===== config.mk =====
export PLATFORM = asap7
export DESIGN_NAME = transfer_unpacker
export DESIGN_NICKNAME = d
export VERILOG_FILES = /design/src/rtl/transfer_unpacker.sv
export SDC_FILE = /design/constraint.sdc
export NUM_CORES = 1
export LEC_CHECK = 0
export BUFFER_PORTS_ARGS = -buffer_cell BUFx2_ASAP7_75t_R
export CAP_MARGIN = 40
export CORE_MARGIN = 1.2
export CORE_UTILIZATION = 30
export CORNER = WC
export CTS_BUF_LIST = BUFx16f_ASAP7_75t_R
export DETAILED_ROUTE_END_ITERATION = 8
export PLACE_DENSITY = 0.49
export SKIP_LAST_GASP = 1
export SYNTH_ARGS = -nofsm -noshare
export SYNTH_HDL_FRONTEND = slang
export SYNTH_SLANG_ARGS = --single-unit
export TNS_END_PERCENT = 20

===== constraint.sdc =====
# times in ps, capacitances in fF
create_clock -name clk -period 430 [get_ports clk]
set_clock_uncertainty 20 [all_clocks]
set_input_delay 64.5 -clock clk [delete_from_list [all_inputs] [get_ports clk]]
set_output_delay 64.5 -clock clk [all_outputs]
set_load 5 [all_outputs]

===== src/rtl/transfer_unpacker.sv =====
// Two-entry word FIFO feeding an 8-bit main bus, one byte at a time.
// Each entry carries its own byte order, so mixed-order streams unpack correctly.
//
// state  | meaning
// FIRST  | presenting the first byte of the head word (low byte unless hi_first)
// SECOND | first byte taken; presenting the other byte, pop on acceptance
module transfer_unpacker (
    input  logic        clk,
    input  logic        rst,
    input  logic        flush,
    input  logic [15:0] xfer_in,
    input  logic        xfer_hi_first,
    input  logic        xfer_valid,
    output logic        xfer_ready,
    output logic [7:0]  main_out,
    output logic        main_oe,
    output logic        byte_valid,
    input  logic        byte_ready,
    output logic        byte_is_hi,
    output logic [1:0]  word_count
);

    typedef enum logic {
        FIRST  = 1'b0,
        SECOND = 1'b1
    } phase_t;

    phase_t      state;
    phase_t      state_nxt;
    logic [16:0] mem [2];
    logic        wr_ptr;
    logic        rd_ptr;
    logic [1:0]  count;
    logic        push;
    logic        pop;
    logic        fire;
    logic        hi_sel;
    logic [16:0] head;

    assign xfer_ready = (count != 2'd2) && !flush && !rst;
    assign byte_valid = (count != 2'd0) && !rst;
    assign main_oe    = byte_valid;
    assign word_count = count;

    assign push = xfer_valid && xfer_ready;
    assign fire = byte_valid && byte_ready;
    assign pop  = fire && (state == SECOND);

    // head[16] is the entry's hi_first flag; SECOND presents the opposite half
    assign head       = mem[rd_ptr];
    assign hi_sel     = (state == FIRST) ? head[16] : !head[16];
    assign main_out   = byte_valid ? (hi_sel ? head[15:8] : head[7:0]) : 8'h00;
    assign byte_is_hi = byte_valid && hi_sel;

    always_ff @(posedge clk) begin
        if (rst) begin
            state <= FIRST;
        end else begin
            state <= state_nxt;
        end
    end

    always_comb begin
        state_nxt = state;
        if (flush) begin
            state_nxt = FIRST;
        end else if (fire) begin
            state_nxt = (state == FIRST) ? SECOND : FIRST;
        end
    end

    always_ff @(posedge clk) begin
        if (rst) begin
            mem[0] <= '0;
            mem[1] <= '0;
            wr_ptr <= 1'b0;
            rd_ptr <= 1'b0;
            count  <= 2'd0;
        end else if (flush) begin
            wr_ptr <= 1'b0;
            rd_ptr <= 1'b0;
            count  <= 2'd0;
        end else begin
            if (push) begin
                mem[wr_ptr] <= {xfer_hi_first, xfer_in};
                wr_ptr      <= !wr_ptr;
            end
            if (pop) begin
                rd_ptr <= !rd_ptr;
            end
            case ({push, pop})
                2'b10:   count <= count + 2'd1;
                2'b01:   count <= count - 2'd1;
                default: count <= count;
            endcase
        end
    end

endmodule


# Yosys cells after proc, flatten, opt, wreduce, memory -nomap -nowiden
# Memories as Yosys holds them, arrays and structs flattened. A register that Yosys moved wholly into a read port is not among the register bits.
# Index checks and enable logic that the tools add are counted.
word_totals:
  ff_bits: 5
  ram_bits: 34
  input_bits: 22
  output_inout_bits: 14
  wordCells: 42
  mem_count: 1
memory_table:
  columns: ["memory", "depth", "word_bits", "read_ports", "rd_ports_with_merged_regs", "wr", "line", "rtl"]
  rows:
  - ["mem", 2, 17, 1, 1, 2, "30", "logic [16:0] mem [2];"]
op_classes:
  addsub: 2
  n_eq_ne: 3
  n_mux: 16
  reduce_logical: 16
op_table:
  columns: ["cell", "n"]
  rows:
  - ["$mux 17", 1]
  - ["$reduce_or 17->1", 1]
  - ["$mux 8", 2]
  - ["$mux 1", 12]
  - ["$logic_and 1x1->1", 7]
  - ["$logic_not 1->1", 5]
  - ["$pmux 2 s2", 1]
  - ["$reduce_bool 2->1", 2]
  - ["$add 2x1->2 const B", 1]
  - ["$eq 2x1->1 const B", 1]
  - ["$eq 2x2->1 const B", 1]
  - ["$ne 2x2->1 const B", 1]
  - ["$reduce_or 2->1", 1]
  - ["$sub 2x1->2 const B", 1]

# Logic depth before layout (Yosys ltp)
# Gate-level depths: netlist of the first run.
logic_depth:
  depth_word: 10
  mapped_depth: 7
  depth_no_buf: 4

# Worst setup path after synthesis of the first run
# Ideal clock, no wire load.
synth_timing:
  path_kind: "reg-to-output"
  start: "register count[1] (netlist: word_count[1])"
  end: "output main_out[0]"
  arrival_time_ps: 343.3
  required_ps: 345.5
  setup_slack_ps: 2.2
  stages_incl_launch_ff: 5
  path_buffers: 0
  path_cell_list: "DFFHQNx1 AO21x1 INVx1 AND2x2 AO31x2"
synth_via:
  elab_chain_len: 3
synth_lines:
  columns: ["item", "line", "rtl"]
  rows:
  - ["start: declaration", "33", "logic [1:0] count;"]
  - ["start signal: assignment", "92", "2'b10: count <= count + 2'd1;"]
  - ["start signal: assignment", "93", "2'b01: count <= count - 2'd1;"]
  - ["start signal: assignment", "94", "default: count <= count;"]
  - ["$reduce_bool 2->1", "41", "assign byte_valid = (count != 2'd0) && !rst;"]
  - ["$logic_and 1x1->1", "41", null]
  - ["via byte_valid", "17", "output logic byte_valid,"]
  - ["$mux 8", "52", "assign main_out = byte_valid ? (hi_sel ? head[15:8] : head[7:0]) : 8'h00;"]
  - ["end: declaration", "15", "output logic [7:0] main_out,"]
# The timed path passes the listed nets, and every way through them passes these cells.

# Worst setup path after layout of the first run
layout_timing:
  start: "register state"
  end: "output main_out[2]"
layout_via:
  elab_chain_len: 3
layout_lines:
  columns: ["item", "line", "rtl"]
  rows:
  - ["start: declaration", "28", "phase_t state;"]
  - ["start signal: assignment", "59", "state <= state_nxt;"]
  - ["$mux 1", "51", "assign hi_sel = (state == FIRST) ? head[16] : !head[16];"]
  - ["$mux 8 (2 in series)", "52", null]
# Every way passes these cells.

==> impl_metrics.yaml, run 1 <==
yosys:
  synth_top_area_frac: 0.337
  yosysTopAreaCell: "DFFHQNx1"
  synthDistinctLibCells: 22
  syn_area_per_cell_sq_um: 0.126
  synth-warning-count: 1
  synth_area_sq_um: 34.6
  synth_area_leaders: "DFFHQNx1 (34%), AND3x1 (9.3%), NOR2x1 (8.8%), AO21x1 (6.6%), NAND2x1 (6.3%)"
  synth_nets: 296
  ys_ff_latch: 40
  synth_seq_area_share: 0.337
  synth_cells: 274
cts:
  cts_hold_buf: 0
  cts_buffer_depth: 2
  path_clk_slew_ps: 15
  cts_buffers: 5
  tritoncts: "built"
  cts.sinks: 40
  insertion_delay_ps: 56
  htreeDepth: 2
  cts_root_buffer: "BUFx16f"
route:
  wl_per_cell_um: 1.94
  drc_errors: 0
  vias_per_cell: 6.23
  ant_nets: 0
  first_pass_iters: 4
  via_count: 2428
  wl_um: 758
  drtIter0Drc: 67
power_and_ir_drop:
  power_density_nw_per_um2: 5410
  internal-power_uw: 169
  seqPwrFrac: 0.433
  swShare: 0.234
  ir_worst_vdd_mv: 1.89
  power.switching_uw: 51.7
  p_leak_uw: 0.571
  p_clk_frac: 0.440
  comb_power_share: 0.127
timing:
  maxSlewViolCount: 0
  rsz0062_at_grt: "true"
  max_clock_freq_mhz: 2150
  timing.final.ws_setup_ps: -35.8
  max_slew_margin: 0.358
  fin_crit_sh: 1.08
  period_minus_slack_ps: 466
  worst_pin_slew_ps: 206
  setup_viol: 9
  hold_viol_final: 0
cells_and_area:
  fin_nets: 333
  fillers: 589
  drive_gt1_frac: 0.394
  syn2layout_area_growth_pct: 18.0
  stdcell_area_sq_um: 40.9
  diodes: 0
floorplan:
  core.rowCount: 39
  core_sq_um: 113
  dieHeight_um: 13.1
  initial_utilization: 0.308
  pin_count: 36
  die_x_um: 13.1
  dieArea_sq_um: 173
critical_path:
  cp_data_required_time_ps: 346
  critPathKind: "reg -> out"
  cp-end-kind: "output pin"
  crit_fanout: 8
  critical_path_arrival_ps: 381
  startpoint_type: "flop"
placement:
  place_congestion: 0.512
  pre_cts_ws_ps: 7.80
  io_buffers: 35
  place_area_sq_um: 38.6
  hpwl_um: 566
hold_path:
  worst_hold_path_type: "in -> reg"
status:
  failed_checks: "setup timing"
  outcome: "finished, violations left"
run:
  cap_viol_max_count: 0
grt:
  grt_usage: 0.0536
  grt_pass1_vias: 2253
  grt-ovfl-total: 0
  grt_max_degree: 35
  grt_pass1_wl_mm: 1.18
## synthesized netlist by cell type
master and number:
XNOR2x2 4, AND2x2 15, BUFx6f 7, INVx2 3, XOR2x2 1, AND3x1 37
AO21x1 26, BUFx3 2, OA21x2 4, NAND2x2 2, NAND2x1 25, INVx1 13
OA211x2 10, AO21x2 20, DFFHQNx1 40, NOR2x1 35, NOR2x2 1, OR3x1 1
AOI22x1 8, AOI211x1 1, AO31x2 8, BUFx2 11
## power by group through the flow
stage / logic (uW) / clock network (uW) / registers, uW
floorplan: 22.9 / 0 / 96.9
global placement: 27.9 / 0 / 97.8
detailed placement: 28.0 / 0 / 97.8
CTS: 28.3 / 98.8 / 95.7
global route: 29.5 / 101 / 95.9
finish: 28.1 / 97.4 / 95.7
## final cells by class
type | count | area, sq um | share of cell area
Sequential cell | 40 | 11.7 | 0.286
Inverter | 16 | 0.744 | 0.0182
Multi-Input combinational cell | 199 | 20.4 | 0.499
Clock inverter | 3 | 0.146 | 0.00357
Timing Repair Buffer | 49 | 4.02 | 0.0985
Tap cell | 78 | 2.27 | 0.0557
Clock buffer | 5 | 1.60 | 0.0393
## layer usage
metal / wire [um] / vias up / track usage
M1: - / 1000 / -
M2: 350 / 1314 / 0.129
M3: 338 / 84 / 0.0949
M4: 36 / 30 / 0.0158
M5: 33 / 0 / 0.0232
M6: 0 / 0 / 0
M7: 0 / - / 0
## worst max-delay path: stages (launching register included)
cell and delay [ps]:
DFFHQNx1 99, XNOR2x2 89, NAND2x1 24, OA211x2 43, AO31x2 34, BUFx3 34
## what timing repair did
action / 4_1_cts / 5_1_grt
gates resized for setup: 10 / 0
pin swaps: 1 / 0
setup buffers: 2 / 0
gates cloned: 1 / 0
setup endpoints to repair: 9 / 9
## cell families after synthesis
family / after synthesis / synth area share
XOR/XNOR: 5 / 0.0232
buffers and inverters: 36 / 0.0792
AND/OR/NAND/NOR: 116 / 0.298
AO/OA/AOI/OAI: 77 / 0.263
flip-flops: 40 / 0.337
## flip-flops by register name, summed over array words and instances, names as in the netlist, named ones only
register and count:
state 1, word_count 2, wr_ptr 1, mem 34, rd_ptr 1
## worst paths after layout
path,from,cells past startpoint,to,slack (ps)
min,flush,3,state$_SDFFE_PP0P_,38
max reg2reg,word_count[0]$_SDFFE_PP0P_,6,mem[0][4]$_SDFFCE_PN0P_,43
min reg2reg,mem[1][8]$_SDFFCE_PN0P_,2,mem[1][8]$_SDFFCE_PN0P_,95
max,state$_SDFFE_PP0P_,5,main_out[2],-36
## metrics by stage
step                      hold WS, ps   util  power, uW  TNS [ps]  instances
after detailed placement         94.3  0.343        126         0        379
after global routing             41.6  0.363        227      -406        390
after global placement           94.5  0.343        126         0        379
after CTS                        38.7  0.363        223      -300        390
after floorplan                  65.8      -        120         0        274
final                            37.7  0.363        221      -294        390
## cell usage in the layout (no fill, tap or decap)
master    count
DFFHQNx1     40
AND3x1       37
NOR2x1       35
BUFx2        34
AO21x1       26
NAND2x1      25
AO21x2       20
INVx1        15
AND2x2       15
OA211x2      10
BUFx3        10
AOI22x1       8
AO31x2        8
BUFx16f       5
INVx2         4
OA21x2        4
XNOR2x2       4
BUFx6f        3
NAND2x2       2
BUFx4f        2
NOR2x2        1
OR3x1         1
XOR2x2        1
AOI211x1      1
XNOR2x1       1
(Power assumes the default switching activity.)
==> run 2, diff against run 1 <==
SETUP_SLACK_MARGIN = 20.0   (was default)
==> impl_metrics.yaml, run 2 (synthesized netlist as in run 1, its figures left out) <==
cts:
  cts_root_buffer: "BUFx16f"
  path_clk_slew_ps: 16
  cts_buffer_depth: 2
  tritoncts: "built"
  cts.sinks: 40
  cts_hold_buf: 0
  htreeDepth: 2
  cts_buffers: 5
  insertion_delay_ps: 56
critical_path:
  critical_path_arrival_ps: 386
  startpoint_type: "flop"
  slowest_delay_ps: 79
  cp-end-kind: "output pin"
  crit_chain: "BUFx3 -> XNOR2x2 -> NAND2x1 -> OA211x2 -> AO31x2 -> BUFx3"
  cp_data_required_time_ps: 346
  crit_fanout: 8
  cp_slowest_cell: "DFFHQNx1"
  cpMostUsedCell: "BUFx3"
  critPathKind: "reg -> out"
floorplan:
  core_sq_um: 113
  dieArea_sq_um: 173
  die_x_um: 13.1
  dieHeight_um: 13.1
  pin_count: 36
  core.rowCount: 39
  initial_utilization: 0.308
route:
  drc_errors: 0
  ant_nets: 0
  via_count: 2400
  first_pass_iters: 2
  drtIter0Drc: 28
  vias_per_cell: 6.12
  wl_per_cell_um: 1.88
  wl_um: 737
timing:
  hold_viol_final: 0
  final.setup.tns_ps: -330
  maxSlewViolCount: 0
  max_clock_freq_mhz: 2130
  max_slew_margin: 0.372
  rsz0062_at_grt: "true"
  timing.final.ws_setup_ps: -40.0
  fin_crit_sh: 1.09
  hold-worst-slack_ps: 39.9
  setup_viol: 9
  period_minus_slack_ps: 470
  worst_pin_slew_ps: 201
grt:
  grt-ovfl-total: 0
  grt_pass1_vias: 2298
  grt_usage: 0.0520
  grt_pass1_wl_mm: 1.17
  grt_max_degree: 35
cells_and_area:
  fillers: 560
  diodes: 0
  largest_reg_flops: 34
  final_common_cell: "DFFHQNx1"
  layout_common_cells: "DFFHQNx1 (40), AND3x1 (37), NOR2x1 (35), BUFx2 (35), AO21x1 (26)"
  drive_gt1_frac: 0.408
  fin_nets: 335
  instances_no_fill: 392
  top_register: "mem"
  syn2layout_area_growth_pct: 20.0
status:
  outcome: "finished, violations left"
  failed_checks: "setup timing"
placement:
  place_congestion: 0.516
  dp_cells: 378
  hpwl_um: 552
  io_buffers: 35
run:
  cap_viol_max_count: 0
power_and_ir_drop:
  p_leak_uw: 0.596
  p_total_uw: 236
  ir_worst_vdd_mv: 2.63
  power_density_nw_per_um2: 5670
hold_path:
  worst_hold_path_type: "in -> reg"
[run 2: cell types whose count changed in the layout (fill, tap and decap cells not counted)]
cell     previous run  this run
BUFx6f              3         7
INVx3               0         1
INVx1              15        12
BUFx2              34        35
BUFx16f             5         6
BUFx3              10         9
BUFx4f              2         0
INVx4               0         1
[run 2: power breakdown]
part | internal [uW] | total, uW | switching [uW] | leakage [uW]
Clock | 76.1 | 112 | 35.8 | 0.0442
Combinational | 13.2 | 28.1 | 14.4 | 0.449
Sequential | 91.9 | 95.6 | 3.62 | 0.104
Total | 181 | 236 | 53.8 | 0.596
[run 2: through the flow]
step	util	setup slack [ps]	instance area, sq um
after CTS	0.367	-38.7	41.4
after detailed placement	0.341	10.6	38.4
after floorplan	-	18.9	34.7
after global placement	0.341	9.50	38.4
after global routing	0.369	-51.0	41.5
final	0.369	-40.0	41.5
[run 2: layout make-up]
cell class                 instances  area (sq um)  area share
clock buffer                       6          1.92      0.0463
clock inverter                     2         0.131     0.00316
inverter                          16         0.787      0.0190
multi-input combinational        199          20.4       0.491
sequential                        40          11.7       0.281
tap                               78          2.27      0.0548
timing repair buffer              51          4.36       0.105
[run 2: timing repair]
action / 4_1_cts / 5_1_grt
cloned: 1 / 0
resized for setup: 13 / 6
setup endpoints to repair: 9 / 11
pin swaps: 5 / 5
setup buffers: 5 / 0
[run 2: worst paths after layout]
kind	depth (start not counted)	slack (ps)	end	from
min	3	40	state$_SDFFE_PP0P_	flush
max	6	-40	main_out[5]	state$_SDFFE_PP0P_
min reg2reg	2	95	mem[1][8]$_SDFFCE_PN0P_	mem[1][8]$_SDFFCE_PN0P_
max reg2reg	6	34	mem[1][7]$_SDFFCE_PN0P_	word_count[0]$_SDFFE_PP0P_
[run 2: critical path, delay by kind of cell (launching register included)]
family / cells / cell delay (ps)
compound gates: 2 / 88
xor+xnor: 1 / 69
flops: 1 / 79
simple gates: 1 / 19
buf+inv: 2 / 72
[run 2: routing by layer]
| layer | vias to the layer above | track usage | part of all wire | routed length (um) |
|---|---|---|---|---|
| M1 | 1004 | - | - | - |
| M5 | 0 | 0.0192 | 0.037 | 27 |
| M6 | 0 | 0 | 0 | 0 |
| M4 | 25 | 0.0146 | 0.043 | 32 |
| M2 | 1281 | 0.126 | 0.46 | 342 |
| M7 | - | 0 | 0 | 0 |
| M3 | 90 | 0.0941 | 0.45 | 334 |
==> run 3, diff against run 2 <==
MAX_ROUTING_LAYER = M5   (was default)
==> impl_metrics.yaml, run 3 (synthesized netlist as in run 1, its figures left out) <==
status:
  outcome: "finished, violations left"
  failed_checks: "setup timing"
cts:
  cts_root_buffer: "BUFx16f"
  cts_buffers: 5
  cts_buffer_depth: 2
  insertion_delay_ps: 55
  path_clk_slew_ps: 14
  tritoncts: "built"
  htreeDepth: 2
  cts.sinks: 40
power_and_ir_drop:
  power_density_nw_per_um2: 5360
  power.switching_uw: 51.3
  ir_worst_vdd_mv: 1.91
  p_leak_uw: 0.582
  swShare: 0.233
  comb_power_share: 0.127
  p_clk_frac: 0.440
  seqPwrFrac: 0.434
  internal-power_uw: 169
critical_path:
  cp_slowest_cell: "DFFHQNx1"
  r2r_end: "mem[1][7]$_SDFFCE_PN0P_"
  cp-end-kind: "output pin"
  r2r_cells: 6
  path_buf_inv: 2
  critical_path_arrival_ps: 382
  r2r_start: "word_count[0]$_SDFFE_PP0P_"
  crit_fanout: 8
  critPathKind: "reg -> out"
  crit_chain: "BUFx3 -> XNOR2x2 -> NAND2x1 -> OA211x2 -> AO31x2 -> BUFx3"
  cp_data_required_time_ps: 346
  startpoint_type: "flop"
  r2r_setup_slack_ps: 30
  cpMostUsedCell: "BUFx3"
  critical-path-top-delay-family: "compound AO/OA/AOI/OAI gates"
  slowest_delay_ps: 79
  endpoint: "main_out[2]"
  critPathLaunch: "state$_SDFFE_PP0P_"
  cp.depth: 6
hold_path:
  worst_hold_path_type: "in -> reg"
timing:
  hold-worst-slack_ps: 40.1
  setup_viol: 9
  max_clock_freq_mhz: 2150
  hold_viol_final: 0
  fin_crit_sh: 1.08
  worst_pin_slew_ps: 202
  maxSlewViolCount: 0
  rsz0062_at_grt: "true"
  max_slew_margin: 0.369
  period_minus_slack_ps: 466
  timing.final.ws_setup_ps: -36.1
route:
  drtIter0Drc: 57
  route.m4.wl_um: 28
  drc_errors: 0
  ant_nets: 0
  wl_m3_um: 328
  wl_per_cell_um: 1.89
  wl_um: 738
  first_pass_iters: 2
  vias_per_cell: 6.07
  drt-m2-wl_um: 352
  via_count: 2374
cells_and_area:
  largest_reg_flops: 34
  drive_gt1_frac: 0.406
  layout_common_cells: "DFFHQNx1 (40), AND3x1 (37), NOR2x1 (35), BUFx2 (35), AO21x1 (26)"
  final_common_cell: "DFFHQNx1"
  instances_no_fill: 391
  fin_nets: 335
  syn2layout_area_growth_pct: 18.7
  top_register: "mem"
  diodes: 0
floorplan:
  initial_utilization: 0.308
  core_sq_um: 113
  core.rowCount: 39
  pin_count: 36
  dieHeight_um: 13.1
  dieArea_sq_um: 173
  die_x_um: 13.1
grt:
  grt_usage: 0.0686
  grt_pass1_vias: 2324
  grt-ovfl-total: 0
  grt_pass1_wl_mm: 1.19
  grt_max_degree: 35
run:
  cap_viol_max_count: 0
placement:
  io_buffers: 35
  hpwl_um: 554
  dp_cells: 378
  place_congestion: 0.562
[run 3: changes by cell type in the layout (fill, tap and decap cells not counted), sizes merged]
| cell | delta |
|---|---|
| BUF | -1 |
[run 3: worst min path at each step]
| stage | cells past startpoint | start | slack, ps | to |
|---|---|---|---|---|
| 2_1_floorplan | 2 | flush | 66 | state$_SDFFE_PP0P_ |
| 3_3_place_gp | 2 | mem[1][11]$_SDFFCE_PN0P_ | 95 | mem[1][11]$_SDFFCE_PN0P_ |
| 3_5_place_dp | 2 | mem[1][8]$_SDFFCE_PN0P_ | 95 | mem[1][8]$_SDFFCE_PN0P_ |
| 4_1_cts | 3 | flush | 40 | state$_SDFFE_PP0P_ |
| 5_1_grt | 3 | xfer_in[1] | 42 | mem[0][1]$_SDFFCE_PN0P_ |
| 6_report | 3 | flush | 40 | state$_SDFFE_PP0P_ |
[run 3: final cells by class]
| type | instances | area (sq um) |
|---|---|---|
| fill | 566 | 71.5 |
| multi-input combinational | 199 | 20.4 |
| sequential | 40 | 11.7 |
| timing repair buffer | 51 | 4.27 |
| tap | 78 | 2.27 |
| clock buffer | 5 | 1.60 |
| inverter | 16 | 0.787 |
| clock inverter | 2 | 0.117 |
[run 3: timing repair]
| item | 4_1_cts | 5_1_grt |
|---|---|---|
| setup endpoints to repair | 9 | 14 |
| setup buffers | 5 | 0 |
| pin swaps | 4 | 0 |
| resized for setup | 16 | 2 |
| hold buffers | 0 | 0 |
| cloned | 1 | 0 |
[run 3: power by group through the flow]
stage	Sequential (uW)	Clock, uW	Combinational [uW]
finish	95.6	97.0	27.9
global route	95.9	101	29.5
CTS	95.7	98.4	28.2
floorplan	96.9	0	23.0
detailed placement	97.7	0	27.7
global placement	97.7	0	27.7
[run 3: metrics by stage]
| stage | total power, uW | util | setup WS, ps | TNS, ps | area [sq um] |
|---|---|---|---|---|---|
| after floorplan | 120 | - | 18.9 | 0 | 34.7 |
| after global placement | 125 | 0.341 | 9.29 | 0 | 38.4 |
| after detailed placement | 125 | 0.341 | 10.1 | 0 | 38.4 |
| after CTS | 222 | 0.365 | -37.4 | -316 | 41.1 |
| after global routing | 226 | 0.365 | -44.9 | -379 | 41.1 |
| final | 221 | 0.365 | -36.1 | -294 | 41.1 |
[run 3: metal layers]
metal / part of all wire / vias up / global-route usage
M1: - / 1003 / -
M2: 0.48 / 1268 / 0.130
M3: 0.44 / 73 / 0.0931
M4: 0.038 / 30 / 0.0140
M5: 0.041 / 0 / 0.0211
M6: 0 / 0 / -
M7: 0 / - / -
[run 3: tightest hold or removal path: cells and delay by family]
family	cells	cell delay, ps
AND/OR/NAND/NOR	2	46
buffers and inverters	1	22
